<file path="config.mk">
export PLATFORM = asap7
export DESIGN_NAME = qm_egress_sched
export DESIGN_NICKNAME = d
export VERILOG_FILES = /design/src/rtl/qm_egress_sched.sv
export SDC_FILE = /design/constraint.sdc
export NUM_CORES = 1
export LEC_CHECK = 0
export BUFFER_PORTS_ARGS = -buffer_cell BUFx2_ASAP7_75t_R
export CORE_MARGIN = 1
export CORE_UTILIZATION = 56
export CORNER = WC
export CTS_BUF_LIST = BUFx16f_ASAP7_75t_R
export DETAILED_ROUTE_END_ITERATION = 10
export HOLD_SLACK_MARGIN = 10.0
export PLACE_DENSITY = 0.82
export RECOVER_POWER = 50
export SYNTH_ARGS = -nofsm -noshare
export SYNTH_HDL_FRONTEND = slang
export SYNTH_SLANG_ARGS = --single-unit
</file>
<file path="constraint.sdc">
# times in ps, capacitances in fF
create_clock -name clk -period 680 [get_ports clk]
set_clock_uncertainty 15 [all_clocks]
set_input_delay 0 -clock clk [delete_from_list [all_inputs] [get_ports clk]]
set_output_delay 0 -clock clk [all_outputs]
set_load 0.5 [all_outputs]
</file>
<file path="src/rtl/qm_egress_sched.sv">
// qm_egress_sched
// Egress-side sequencer for the queue manager. Pops one frame descriptor
// from qm's pointer FIFO, checks it, waits for the destination port to be
// ready, then drains exactly the frame's byte count from qm's data FIFO and
// presents the bytes on a sof/dv/eof stream. A fixed inter-frame gap follows
// each frame. Rejected descriptors are counted and skipped without touching
// the data FIFO.

module qm_egress_sched #(
  parameter int NPORTS = 16,  // egress ports, legal destinations 0..NPORTS-1 (max 16)
  parameter int LEN_W  = 12,  // width of the descriptor length field
  parameter int IFG    = 2    // idle cycles after each frame (0 allowed)
) (
  input  logic              clk,
  input  logic              rst,

  // qm pointer FIFO
  input  logic              ptr_fifo_empty,
  input  logic [15:0]       ptr_fifo_dout,
  output logic              ptr_fifo_rd,

  // qm data FIFO
  input  logic [7:0]        data_fifo_dout,
  output logic              data_fifo_rd,

  // egress MAC readiness
  input  logic [NPORTS-1:0] port_rdy,

  // egress stream
  output logic [3:0]        out_port,
  output logic              out_sof,
  output logic              out_dv,
  output logic              out_eof,
  output logic [7:0]        out_data,

  // status
  output logic              busy,
  output logic [15:0]       frm_cnt,
  output logic [7:0]        err_cnt
);

  typedef enum logic [2:0] {
    IDLE     = 3'd0,
    PTR_WAIT = 3'd1,
    ARB      = 3'd2,
    DATA     = 3'd3,
    TAIL     = 3'd4,
    GAP      = 3'd5
  } state_e;

  // Gap counter holds IFG-1 down to 0; it is never used when IFG is 0.
  localparam int               GAP_W    = (IFG > 1) ? $clog2(IFG) : 1;
  localparam logic [GAP_W-1:0] GAP_LOAD = GAP_W'((IFG > 0) ? IFG - 1 : 0);
  localparam logic [4:0]       NPORTS_L = 5'(NPORTS);
  localparam logic [LEN_W-1:0] LEN_ONE  = LEN_W'(1);

  // State and registered outputs
  state_e           state_q,    state_d;
  logic [LEN_W-1:0] len_q,      len_d;
  logic [3:0]       port_q,     port_d;
  logic [LEN_W-1:0] cnt_q,      cnt_d;
  logic [GAP_W-1:0] gap_q,      gap_d;
  logic [3:0]       out_port_q, out_port_d;
  logic             sof_q,      sof_d;
  logic             dv_q,       dv_d;
  logic             eof_q,      eof_d;
  logic [15:0]      frm_q,      frm_d;
  logic [7:0]       err_q,      err_d;

  // Descriptor fields as they appear on the FIFO output during PTR_WAIT
  logic [LEN_W-1:0] desc_len;
  logic [3:0]       desc_port;
  logic             desc_bad;
  logic [15:0]      rdy_ext;

  assign desc_len  = ptr_fifo_dout[LEN_W-1:0];
  assign desc_port = ptr_fifo_dout[15:12];
  assign desc_bad  = (desc_len == '0) || ({1'b0, desc_port} >= NPORTS_L);

  // Zero-extend so any 4-bit port index selects a defined bit; ports
  // beyond NPORTS never reach ARB anyway.
  assign rdy_ext   = 16'(port_rdy);

  // Next-state and datapath decode for the frame sequencer
  always_comb begin
    // NOTE: every signal assigned here gets a default first, so no path
    // through the case leaves one unassigned and no latch is inferred.
    state_d    = state_q;
    len_d      = len_q;
    port_d     = port_q;
    cnt_d      = cnt_q;
    gap_d      = gap_q;
    out_port_d = out_port_q;
    frm_d      = frm_q;
    err_d      = err_q;
    sof_d      = 1'b0;
    dv_d       = 1'b0;
    eof_d      = 1'b0;

    unique case (state_q)
      IDLE: begin
        if (!ptr_fifo_empty) begin
          state_d = PTR_WAIT;
        end
      end

      PTR_WAIT: begin
        len_d  = desc_len;
        port_d = desc_port;
        if (desc_bad) begin
          if (err_q != 8'hFF) begin
            err_d = err_q + 8'd1;
          end
          state_d = IDLE;
        end else begin
          out_port_d = desc_port;
          state_d    = ARB;
        end
      end

      ARB: begin
        if (rdy_ext[port_q]) begin
          cnt_d   = len_q;
          state_d = DATA;
        end
      end

      DATA: begin
        // Each read here shows up as a stream beat one cycle later.
        dv_d  = 1'b1;
        sof_d = (cnt_q == len_q);
        eof_d = (cnt_q == LEN_ONE);
        cnt_d = cnt_q - LEN_ONE;
        if (cnt_q == LEN_ONE) begin
          state_d = TAIL;
        end
      end

      TAIL: begin
        frm_d = frm_q + 16'd1;
        if (IFG > 0) begin
          gap_d   = GAP_LOAD;
          state_d = GAP;
        end else begin
          state_d = IDLE;
        end
      end

      GAP: begin
        if (gap_q == '0) begin
          state_d = IDLE;
        end else begin
          gap_d = gap_q - GAP_W'(1);
        end
      end

      default: state_d = IDLE;
    endcase
  end

  // Register all state; synchronous reset returns to IDLE with everything cleared
  always_ff @(posedge clk) begin
    // NOTE: non-blocking assignments so every flop samples pre-edge values,
    // independent of statement order.
    if (rst) begin
      state_q    <= IDLE;
      len_q      <= '0;
      port_q     <= '0;
      cnt_q      <= '0;
      gap_q      <= '0;
      out_port_q <= '0;
      sof_q      <= 1'b0;
      dv_q       <= 1'b0;
      eof_q      <= 1'b0;
      frm_q      <= '0;
      err_q      <= '0;
    end else begin
      state_q    <= state_d;
      len_q      <= len_d;
      port_q     <= port_d;
      cnt_q      <= cnt_d;
      gap_q      <= gap_d;
      out_port_q <= out_port_d;
      sof_q      <= sof_d;
      dv_q       <= dv_d;
      eof_q      <= eof_d;
      frm_q      <= frm_d;
      err_q      <= err_d;
    end
  end

  // NOTE: the FIFO strobes are decoded from the state flop rather than
  // registered: the descriptor must be on ptr_fifo_dout during PTR_WAIT and
  // DATA must read on its first cycle. Gating with rst stops any pop the
  // moment reset is applied, so an aborted frame leaves its bytes in qm.
  assign ptr_fifo_rd  = (state_q == IDLE) && !ptr_fifo_empty && !rst;
  assign data_fifo_rd = (state_q == DATA) && !rst;

  assign out_port = out_port_q;
  assign out_sof  = sof_q;
  assign out_dv   = dv_q;
  assign out_eof  = eof_q;
  assign out_data = dv_q ? data_fifo_dout : 8'h00;
  assign busy     = (state_q != IDLE);
  assign frm_cnt  = frm_q;
  assign err_cnt  = err_q;

endmodule

</file>
Yosys cells after proc, flatten, opt, wreduce, memory -nomap -nowiden
Cells that the tools add are included.
{ "word_totals": {"register_bits": 63, "out_inout_bits": 42, "elab_cells": 59} }
{ "op_classes": {"n_addsub": 4, "order_cmp": 1, "n_eq_ne": 12, "n_mux": 14, "bitwise": 2, "reduce_logical": 15} }
{ "op_table": {"columns": ["op", "n"], "rows": [
  ["one-hot mux 12 bit (2 select lines)", 1],
  ["one-hot mux 3 bit (6 select lines)", 1],
  ["adder 16 x 1 -> 16 bit, second input constant", 1],
  ["== test 12 x 1 -> 1 bit, second input constant", 1],
  ["== test 12 bit", 1],
  ["zero test 12 bit", 1],
  ["2-to-1 mux 12 bit", 1],
  ["2-to-1 mux 3 bit", 4],
  ["subtractor 12 x 1 -> 12 bit, second input constant", 1],
  ["adder 8 x 1 -> 8 bit, second input constant", 1],
  ["2-to-1 mux 8 bit", 1],
  ["!= test 2 bit, second input constant", 4],
  ["!= test 8 bit, second input constant", 1],
  ["== test 3 x 2 -> 1 bit, second input constant", 2],
  ["== test 3 bit, second input constant", 2],
  ["less-than comparator 4 x 5 -> 1 bit, second input constant", 1],
  ["binary-select mux 1 bit (select 4 bit)", 1],
  ["AND reduction 2 bit", 2],
  ["AND reduction 4 bit", 1],
  ["nonzero test 2 bit", 2],
  ["== test 3 x 1 -> 1 bit, second input constant", 1],
  ["logical AND 1 bit", 3],
  ["zero test 3 bit", 1],
  ["2-to-1 mux 1 bit", 3],
  ["8 further kinds", 10]
]} }

Logic depth before layout (Yosys ltp)
Gate-level depths: netlist of run 1.
{ "depth": {"ltp_word": 4, "ltp_mapped": 10, "ltp_nobuf": 7} }

Least setup slack after synthesis of run 1
Ideal clock, no wire load.
{ "synth_timing": {"path_type": "flip-flop to flip-flop", "start": "register frm_q[1] (netlist: frm_cnt[1])", "end": "register frm_q[15] (netlist: frm_cnt[15])", "t_arrival_ps": 499.4, "required_time_ps": 637.4, "path_slack_ps": 138.0, "path_stages_with_launch": 8, "n_path_buf": 0, "period_less_slack_ps": 542.0, "path_cell_list": "DFFHQNx1 OR3x1 OR5x2 OR2x6 OR5x2 OR3x1 XNOR2x1 AND2x4"} }
{ "synth_via": {"elab_chain_len": 1} }
{ "synth_lines": {"columns": ["item", "line_no", "text"], "rows": [
  ["start: declaration", "67", "logic [15:0] frm_q, frm_d;"],
  ["start signal: assignment", "187", "frm_q <= frm_d;"],
  ["adder 16 x 1 -> 16 bit", "140", "frm_d = frm_q + 16'd1;"]
]} }
No other way between the ends.
A chain may end at the register's enable or synchronous reset.

Worst setup path in the final report of run 1
{ "layout_timing": {"start": "register state_q[2]", "end": "register err_q[6] (netlist: err_cnt[6])"} }
{ "layout_via": {"elab_chain_len": 2} }
{ "layout_lines": {"columns": ["item", "line_no", "text"], "rows": [
  ["start: declaration", "58", "state_e state_q, state_d;"],
  ["start signal: assignment", "178", "state_q <= state_d;"],
  ["== test 3 x 1 -> 1 bit", "100", "unique case (state_q)"],
  ["AND reduction 3 bit (no source line)", null, null],
  ["end signal: assignment", "188", "err_q <= err_d;"],
  ["end: declaration", "68", "logic [7:0] err_q, err_d;"]
]} }
No other way between the ends.

==> results of run 1 <==
registers in the layout (all words and copies together), names as in the netlist:
| register | flops |
|---|---|
| cnt_q | 12 |
| err_cnt | 8 |
| frm_cnt | 16 |
| gap_q | 1 |
| len_q | 12 |
| out_dv | 1 |
| out_eof | 1 |
| out_port | 4 |
| out_sof | 1 |
| port_q | 4 |
| state_q | 3 |
cells by family after synthesis:
family          synth area share
buf+inv                    0.124
simple gates               0.272
compound gates             0.191
xor+xnor                  0.0616
flops                      0.351
layout make-up:
type / count / area, µm²
Clock buffer: 10 / 3.21
Clock inverter: 5 / 0.292
Fill cell: 452 / 27.6
Inverter: 61 / 2.67
Multi-Input combinational cell: 263 / 27.5
Sequential cell: 63 / 18.4
Tap cell: 70 / 2.04
Timing Repair Buffer: 126 / 9.20
critical path: stages (launching register included):
cell and delay (ps):
DFFHQNx1 130, INVx1 62, OR3x1 63, BUFx2 91, OR4x1 88, OR3x1 47, OA211x2 53
cells in the final DEF, fill, tap and decap left out, types with 4 or more instances in the layout:
cell,count
OR2x2,9
NOR2x1,13
DFFHQNx1,63
OA21x2,10
OA211x2,29
BUFx2,125
INVx1,61
OR4x2,4
AO32x1,8
BUFx16f,10
XNOR2x2,19
AND2x2,22
INVx2,5
AND4x1,8
NOR3x1,4
NAND2x1,40
OR3x1,17
AO21x1,19
OR4x1,6
OAI21x1,12
AOI21x1,6
AND3x1,26
worst paths after layout:
kind                                               start                       end  slack (ps)  depth (start not counted)
worst min register to register  frm_cnt[13]$_SDFFE_PP0P_  frm_cnt[14]$_SDFFE_PP0P_          88                          2
worst max-delay path             state_q[2]$_SDFFE_PP0P_   err_cnt[6]$_SDFFE_PP0P_         119                          6
worst max register to register   state_q[2]$_SDFFE_PP0P_   err_cnt[6]$_SDFFE_PP0P_         119                          6
worst min-delay path                      ptr_fifo_empty   state_q[1]$_SDFFE_PP0P_          25                          5
power by group:
group	total (mW)	internal, mW	switching (mW)	leakage, nW
Clock	0.118	0.0799	0.0378	74.3
Combinational	0.162	0.0869	0.0747	626
Sequential	0.138	0.119	0.0192	164
what timing repair did:
| action | CTS | global route |
|---|---|---|
| hold endpoints to repair | 26 | 0 |
| gates resized for setup | 0 | 0 |
| hold buffers | 35 | 0 |
routing by layer:
layer | up-vias | part of all wire | wire length [µm] | GRT usage
M1 | 1611 | - | - | -
M2 | 2033 | 0.39 | 367 | 0.195
M3 | 208 | 0.48 | 454 | 0.176
M4 | 58 | 0.085 | 81 | 0.0313
M5 | 0 | 0.048 | 46 | 0.0337
M6 | 0 | 0 | 0 | 0
M7 | - | 0 | 0 | 0
==> impl_metrics.tcl, run 1 <==
set metrics [dict create \
    status "finished, violations left" \
    violations "slew limit" \
    drc_errors 0 \
    cp.arrival_ps 598 \
    synth_flop_cell "DFFHQNx1" \
    finalCriticalPeriod_ps 561 \
    utilization 0.696 \
    async_flop_share 0 \
    n_antenna_cell 0 \
    power_density_nw_per_um2 6610 \
    grt_max_degree 44 \
    maxSlewHeadroom -0.208 \
    synth_commonest_cells "63 x DFFHQNx1, 61 x INVx1, 47 x BUFx2, 40 x NAND2x1, 29 x OA211x2" \
    instances_no_fill 598 \
    whs_ps 25.1 \
    synth_warnings 1 \
    dpl_worst_slack_ps 122 \
    vdd_drop_max_uv 2170 \
    total_power_mw 0.418 \
    postRouteAntennaNets 0 \
    cts_buffers 9 \
    vias 3910 \
    clk_path_buf_depth 2 \
    drt_iter0_markers 134 \
    post_dp_cell_area_um2 57.2 \
    finalHoldViolCount 0 \
    cp_max_fo 31 \
    slew_viol_final 44 \
    synth.net_count 480 \
    drv_cap 0 \
    cts-root-buf "BUFx16f" \
    first_global_vias 3747 \
    gp_congestion 0.537 \
    p_leak_nw 864 \
    hp-class "input pin to flop" \
    setup-violations-final 0 \
    worst_pin_slew_ps 386 \
    yosys.area.top_type "DFFHQNx1" \
    synthTopCellsByArea "DFFHQNx1 35%, NAND2x1 6.7%, BUFx2 6.5%" \
    synth_cell_types 31 \
    numClockSinks 63 \
    rows 35 \
    syn_area_um2 52.3 \
    critPathLaunchType "flop" \
    wl_per_cell_um 1.59 \
    viasPerCell 6.54 \
    grt_use_total 0.0893 \
    die_area_um2 136 \
    fmax_ghz 1.78 \
    end_kind "flop" \
    drive_above_1_share 0.458 \
    start_util 0.576 \
    rsz0062_at_grt "no" \
    synth_top_area_frac 0.351 \
    ys_seq_area_frac 0.351 \
    routed_wl_um 950 \
    place_hpwl_um 698 \
    dr.pass1.iters 4 \
    ys_ff_latch 63 \
    core-area_um2 90.8 \
    path_clk_slew_ps 14 \
    fin_tns_setup_ps 0 \
    fin_area_um2 63.2 \
    fin_crit_sh 0.824 \
    clock_latency_ps 64 \
    grt_pass1_wl_mm 1.60 \
    io-pin-count 85 \
    cts_tree "built" \
    die_w_um 11.7 \
    criticalPathCategory "flop to flop" \
    grt_remaining_overflow 0 \
    syn_avg_cell_area_um2 0.120 \
    place_inst 548 \
    synth.most_common_cell "DFFHQNx1" \
    die_h_um 11.7 \
    htreeDepth 3 \
    cp.required_ps 717 \
    setup_ws_ps 119 \
    syn_to_final_growth_pct 20.8 \
    io_buffers 84 \
    syn_inst 437 \
    fin_nets 567 \
    postCtsSetupRepairBufs 0 \
]
No activity file was read; power rests on OpenSTA's default activity.
==> run 2, diff against run 1 <==
- CORE_UTILIZATION: 56 -> 50
- PLACE_DENSITY: 0.82 -> 0.78
- clock period: 680 -> 515 ps (I/O delays scaled with it)
==> impl_metrics.tcl, run 2 (same netlist as run 1, synthesis figures left out) <==
set metrics [dict create \
    cts-root-buf "BUFx16f" \
    largest_register_ffs 16 \
    slowest_delay_ps 88 \
    route.m3.wl_um 498 \
    cp.arrival_ps 522 \
    wl_m4_um 85 \
    grt_use_total 0.0820 \
    clk_path_buf_depth 2 \
    grt_max_degree 38 \
    path_clk_slew_ps 14 \
    critPathLaunchType "flop" \
    start_util 0.516 \
    clock_latency_ps 64 \
    drc_errors 0 \
    die_h_um 12.2 \
    drt_iter0_markers 102 \
    fmax_ghz 2.02 \
    utilization 0.634 \
    cts_hold_buffers 35 \
    fin_tns_setup_ps 0 \
    criticalPathCategory "flop to flop" \
    crit_family "simple AND/OR/NAND/NOR gates" \
    drv_cap 0 \
    grt_remaining_overflow 0 \
    hp-class "input pin to flop" \
    cp.required_ps 543 \
    io-pin-count 85 \
    grt_pass1_wl_mm 1.63 \
    fin_crit_sh 0.959 \
    final_common_cell "BUFx2" \
    postRouteAntennaNets 0 \
    io_buffers 84 \
    first_global_vias 3845 \
    slew_viol_final 38 \
    routed_wl_mm 1.00 \
    violations "slew limit" \
    drive_above_1_share 0.472 \
    core-area_um2 101 \
    crit_slowest_cell "OR5x2" \
    status "finished, violations left" \
    m2_length_um 373 \
    cts_tree "built" \
    viasPerCell 6.43 \
    maxSlewHeadroom -0.0524 \
    die_w_um 12.2 \
    setup-violations-final 0 \
    die_area_um2 150 \
    vdd_drop_max_uv 3590 \
    total_power_mw 0.551 \
    place_hpwl_um 731 \
    n_antenna_cell 0 \
    end_kind "flop" \
    finalCriticalPeriod_ps 494 \
    power_density_nw_per_um2 8560 \
    dr.pass1.iters 4 \
    postCtsSetupRepairBufs 0 \
    rows 37 \
    vias 3975 \
    rsz0062_at_grt "no" \
    worst_pin_slew_ps 337 \
    cts_buffers 9 \
    finalHoldViolCount 0 \
    postCtsResizedCells 0 \
    syn_to_final_growth_pct 22.9 \
    gp_congestion 0.531 \
    p_leak_nw 885 \
    fin_nets 582 \
    layout_common_cells "139 x BUFx2, 63 x DFFHQNx1, 62 x INVx1, 40 x NAND2x1, 29 x OA211x2" \
    worst-path-buf-inv 1 \
    crit_chain "OR3x1 > OR5x2 > OR2x6 > OR5x2 > BUFx2 > XNOR2x2 > AND2x2" \
    path_common_cell "OR5x2" \
    wl_per_cell_um 1.62 \
    htreeDepth 3 \
    whs_ps 27.1 \
    fillers 535 \
    cp_max_fo 6 \
    numClockSinks 63 \
]
[run 2: changes by cell type in the layout (fill, tap and decap cells not counted), sizes merged]
cell	before	now
BUF	136	150
INV	66	68
[run 2: cell type report]
type	instances	area, µm²	share of cell area
clock inverters	7	0.423	0.00657
clock buffers	9	2.89	0.0449
multi-input cells	263	27.5	0.427
repair buffers	141	10.4	0.161
inverters	61	2.67	0.0415
flip-flops and latches	63	18.4	0.286
well taps	74	2.16	0.0335
[run 2: worst paths after layout]
kind,startpoint,to,slack [ps],depth (start not counted)
worst min register to register,err_cnt[7]$_SDFFE_PP0P_,err_cnt[7]$_SDFFE_PP0P_,89,2
worst min-delay path,rst,err_cnt[7]$_SDFFE_PP0P_,27,4
worst max register to register,frm_cnt[1]$_SDFFE_PP0P_,frm_cnt[13]$_SDFFE_PP0P_,21,7
worst max-delay path,frm_cnt[1]$_SDFFE_PP0P_,frm_cnt[13]$_SDFFE_PP0P_,21,7
[run 2: report_power, final]
group | switching (mW) | internal, mW
Combinational | 0.104 | 0.120
Sequential | 0.0224 | 0.157
Clock | 0.0511 | 0.0964
Total | 0.177 | 0.373
[run 2: tightest hold or removal path: stages]
cell and delay, ps:
BUFx2 19, BUFx2 23, BUFx2 51, NOR2x1 30
[run 2: per-stage QoR]
stage,instances,setup WS [ps],cell area [µm²]
after global routing,618,5.93,64.3
after floorplan,437,-13.5,52.4
after detailed placement,567,18.4,58.6
after global placement,567,21.8,58.6
after CTS,618,21.8,64.4
final,618,21.1,64.3
[run 2: per-layer routing]
metal | share of wire | global-route usage
M7 | 0 | 0
M2 | 0.37 | 0.174
M6 | 0 | 0
M3 | 0.50 | 0.169
M5 | 0.045 | 0.0290
M4 | 0.085 | 0.0273
==> run 3, diff against run 2 <==
- REMOVE_ABC_BUFFERS: unset -> 1
==> impl_metrics.tcl, run 3 (same netlist as run 1, synthesis figures left out) <==
set metrics [dict create \
    status "completed" \
    grt_use_total 0.0854 \
    end_kind "flop" \
    drt_iter0_markers 78 \
    core-area_um2 101 \
    whs_ps 25.0 \
    grt_pass1_wl_mm 1.71 \
    fin_nets 581 \
    dpl_worst_slack_ps 9.16 \
    io-pin-count 85 \
    power_density_nw_per_um2 9090 \
    final_common_cell "BUFx2" \
    cts_hold_buffers 35 \
    grt_remaining_overflow 0 \
    postRouteAntennaNets 0 \
    cp_max_fo 3 \
    slowest_delay_ps 92 \
    crit_chain "OR3x1 > OR5x2 > OR2x6 > OR5x2 > BUFx2 > XNOR2x2 > AND2x2" \
    io_buffers 84 \
    numClockSinks 63 \
    dr.pass1.iters 4 \
    total_power_mw 0.595 \
    first_global_vias 3970 \
    gp_congestion 0.535 \
    grt_max_degree 33 \
    utilization 0.645 \
    worst-path-stages 7 \
    crit_slowest_cell "OR5x2" \
    hp-class "input pin to flop" \
    fmax_ghz 1.99 \
    routed_wl_mm 1.02 \
    cp.required_ps 543 \
    clock_latency_ps 64 \
    setup_ws_ps 12.0 \
    rsz0062_at_grt "no" \
    rows 37 \
    start_util 0.516 \
    cp.arrival_ps 531 \
    reg2reg_from "frm_cnt[1]$_SDFFE_PP0P_" \
    drc_errors 0 \
    fin_tns_setup_ps 0 \
    drive_above_1_share 0.475 \
    fillers 497 \
    htreeDepth 3 \
    die_w_um 12.2 \
    vdd_drop_max_uv 4200 \
    worst_pin_slew_ps 157 \
    viasPerCell 6.42 \
    wl_m4_um 91 \
    hold_start "ptr_fifo_empty" \
    postCtsSetupRepairBufs 0 \
    multiInputGateArea_um2 27.5 \
    instances_no_fill 617 \
    criticalPathCategory "flop to flop" \
    cts_tree "built" \
    worst-path-buf-inv 1 \
    worstSetupStartpoint "frm_cnt[1]$_SDFFE_PP0P_" \
    cts_buffers 9 \
    largest_register_ffs 16 \
    maxSlewHeadroom 0.508 \
    reg2reg_depth 7 \
    die_area_um2 150 \
    route.m3.wl_um 504 \
    p_leak_nw 910 \
    finalHoldViolCount 0 \
    n_antenna_cell 0 \
    postCtsResizedCells 0 \
    crit_family "simple AND/OR/NAND/NOR gates" \
    layout_common_cells "137 x BUFx2, 63 x DFFHQNx1, 60 x INVx1, 40 x NAND2x1, 29 x OA211x2" \
    fin_crit_sh 0.977 \
    regArea_um2 18.4 \
    hold-path-cell-count 5 \
    place_inst 566 \
    cts-root-buf "BUFx16f" \
    die_h_um 12.2 \
    setup-violations-final 0 \
    syn_to_final_growth_pct 25.0 \
    path_clk_slew_ps 15 \
    path_common_cell "OR5x2" \
    slew_viol_final 0 \
    vias 3963 \
    fin_area_um2 65.4 \
    place_hpwl_um 740 \
    critPathLaunchType "flop" \
    wl_per_cell_um 1.65 \
    finalCriticalPeriod_ps 503 \
    clk_path_buf_depth 2 \
    m2_length_um 383 \
    drv_cap 0 \
    post_dp_cell_area_um2 58.5 \
    dr.max_layer_used "M5" \
]
## run 3: cell types whose count changed in the layout (fill, tap and decap cells not counted), sizes merged
cell	previous run	this run
INV	68	64
BUF	150	153
## run 3: final cells by class
| type | instances | area share |
|---|---|---|
| Inverter | 61 | 0.0410 |
| Multi-Input combinational cell | 263 | 0.420 |
| Clock inverter | 3 | 0.00379 |
| Clock buffer | 13 | 0.0637 |
| Tap cell | 74 | 0.0330 |
| Sequential cell | 63 | 0.281 |
| Timing Repair Buffer | 140 | 0.158 |
## run 3: power breakdown
part           switching, mW  internal (mW)  total, mW
clock                 0.0559          0.137      0.193
sequential            0.0224          0.157      0.179
combinational          0.104          0.119      0.223
## run 3: worst register-to-register path, stage delays in order (launching register included)
cell	delay (ps)
DFFHQNx1	79
OR3x1	54
OR5x2	93
OR2x6	44
OR5x2	87
BUFx2	40
XNOR2x2	44
AND2x2	27
## run 3: final timing paths
check	to	slack (ps)
setup / recovery	frm_cnt[13]$_SDFFE_PP0P_	12
hold / removal	state_q[1]$_SDFFE_PP0P_	25
setup reg to reg	frm_cnt[13]$_SDFFE_PP0P_	12
hold reg to reg	frm_cnt[4]$_SDFFE_PP0P_	89
## run 3: layer usage
| layer | vias up | track usage |
|---|---|---|
| M7 | - | 0 |
| M3 | 209 | 0.178 |
| M6 | 0 | 0 |
| M1 | 1640 | - |
| M4 | 47 | 0.0326 |
| M5 | 0 | 0.0257 |
| M2 | 2067 | 0.179 |
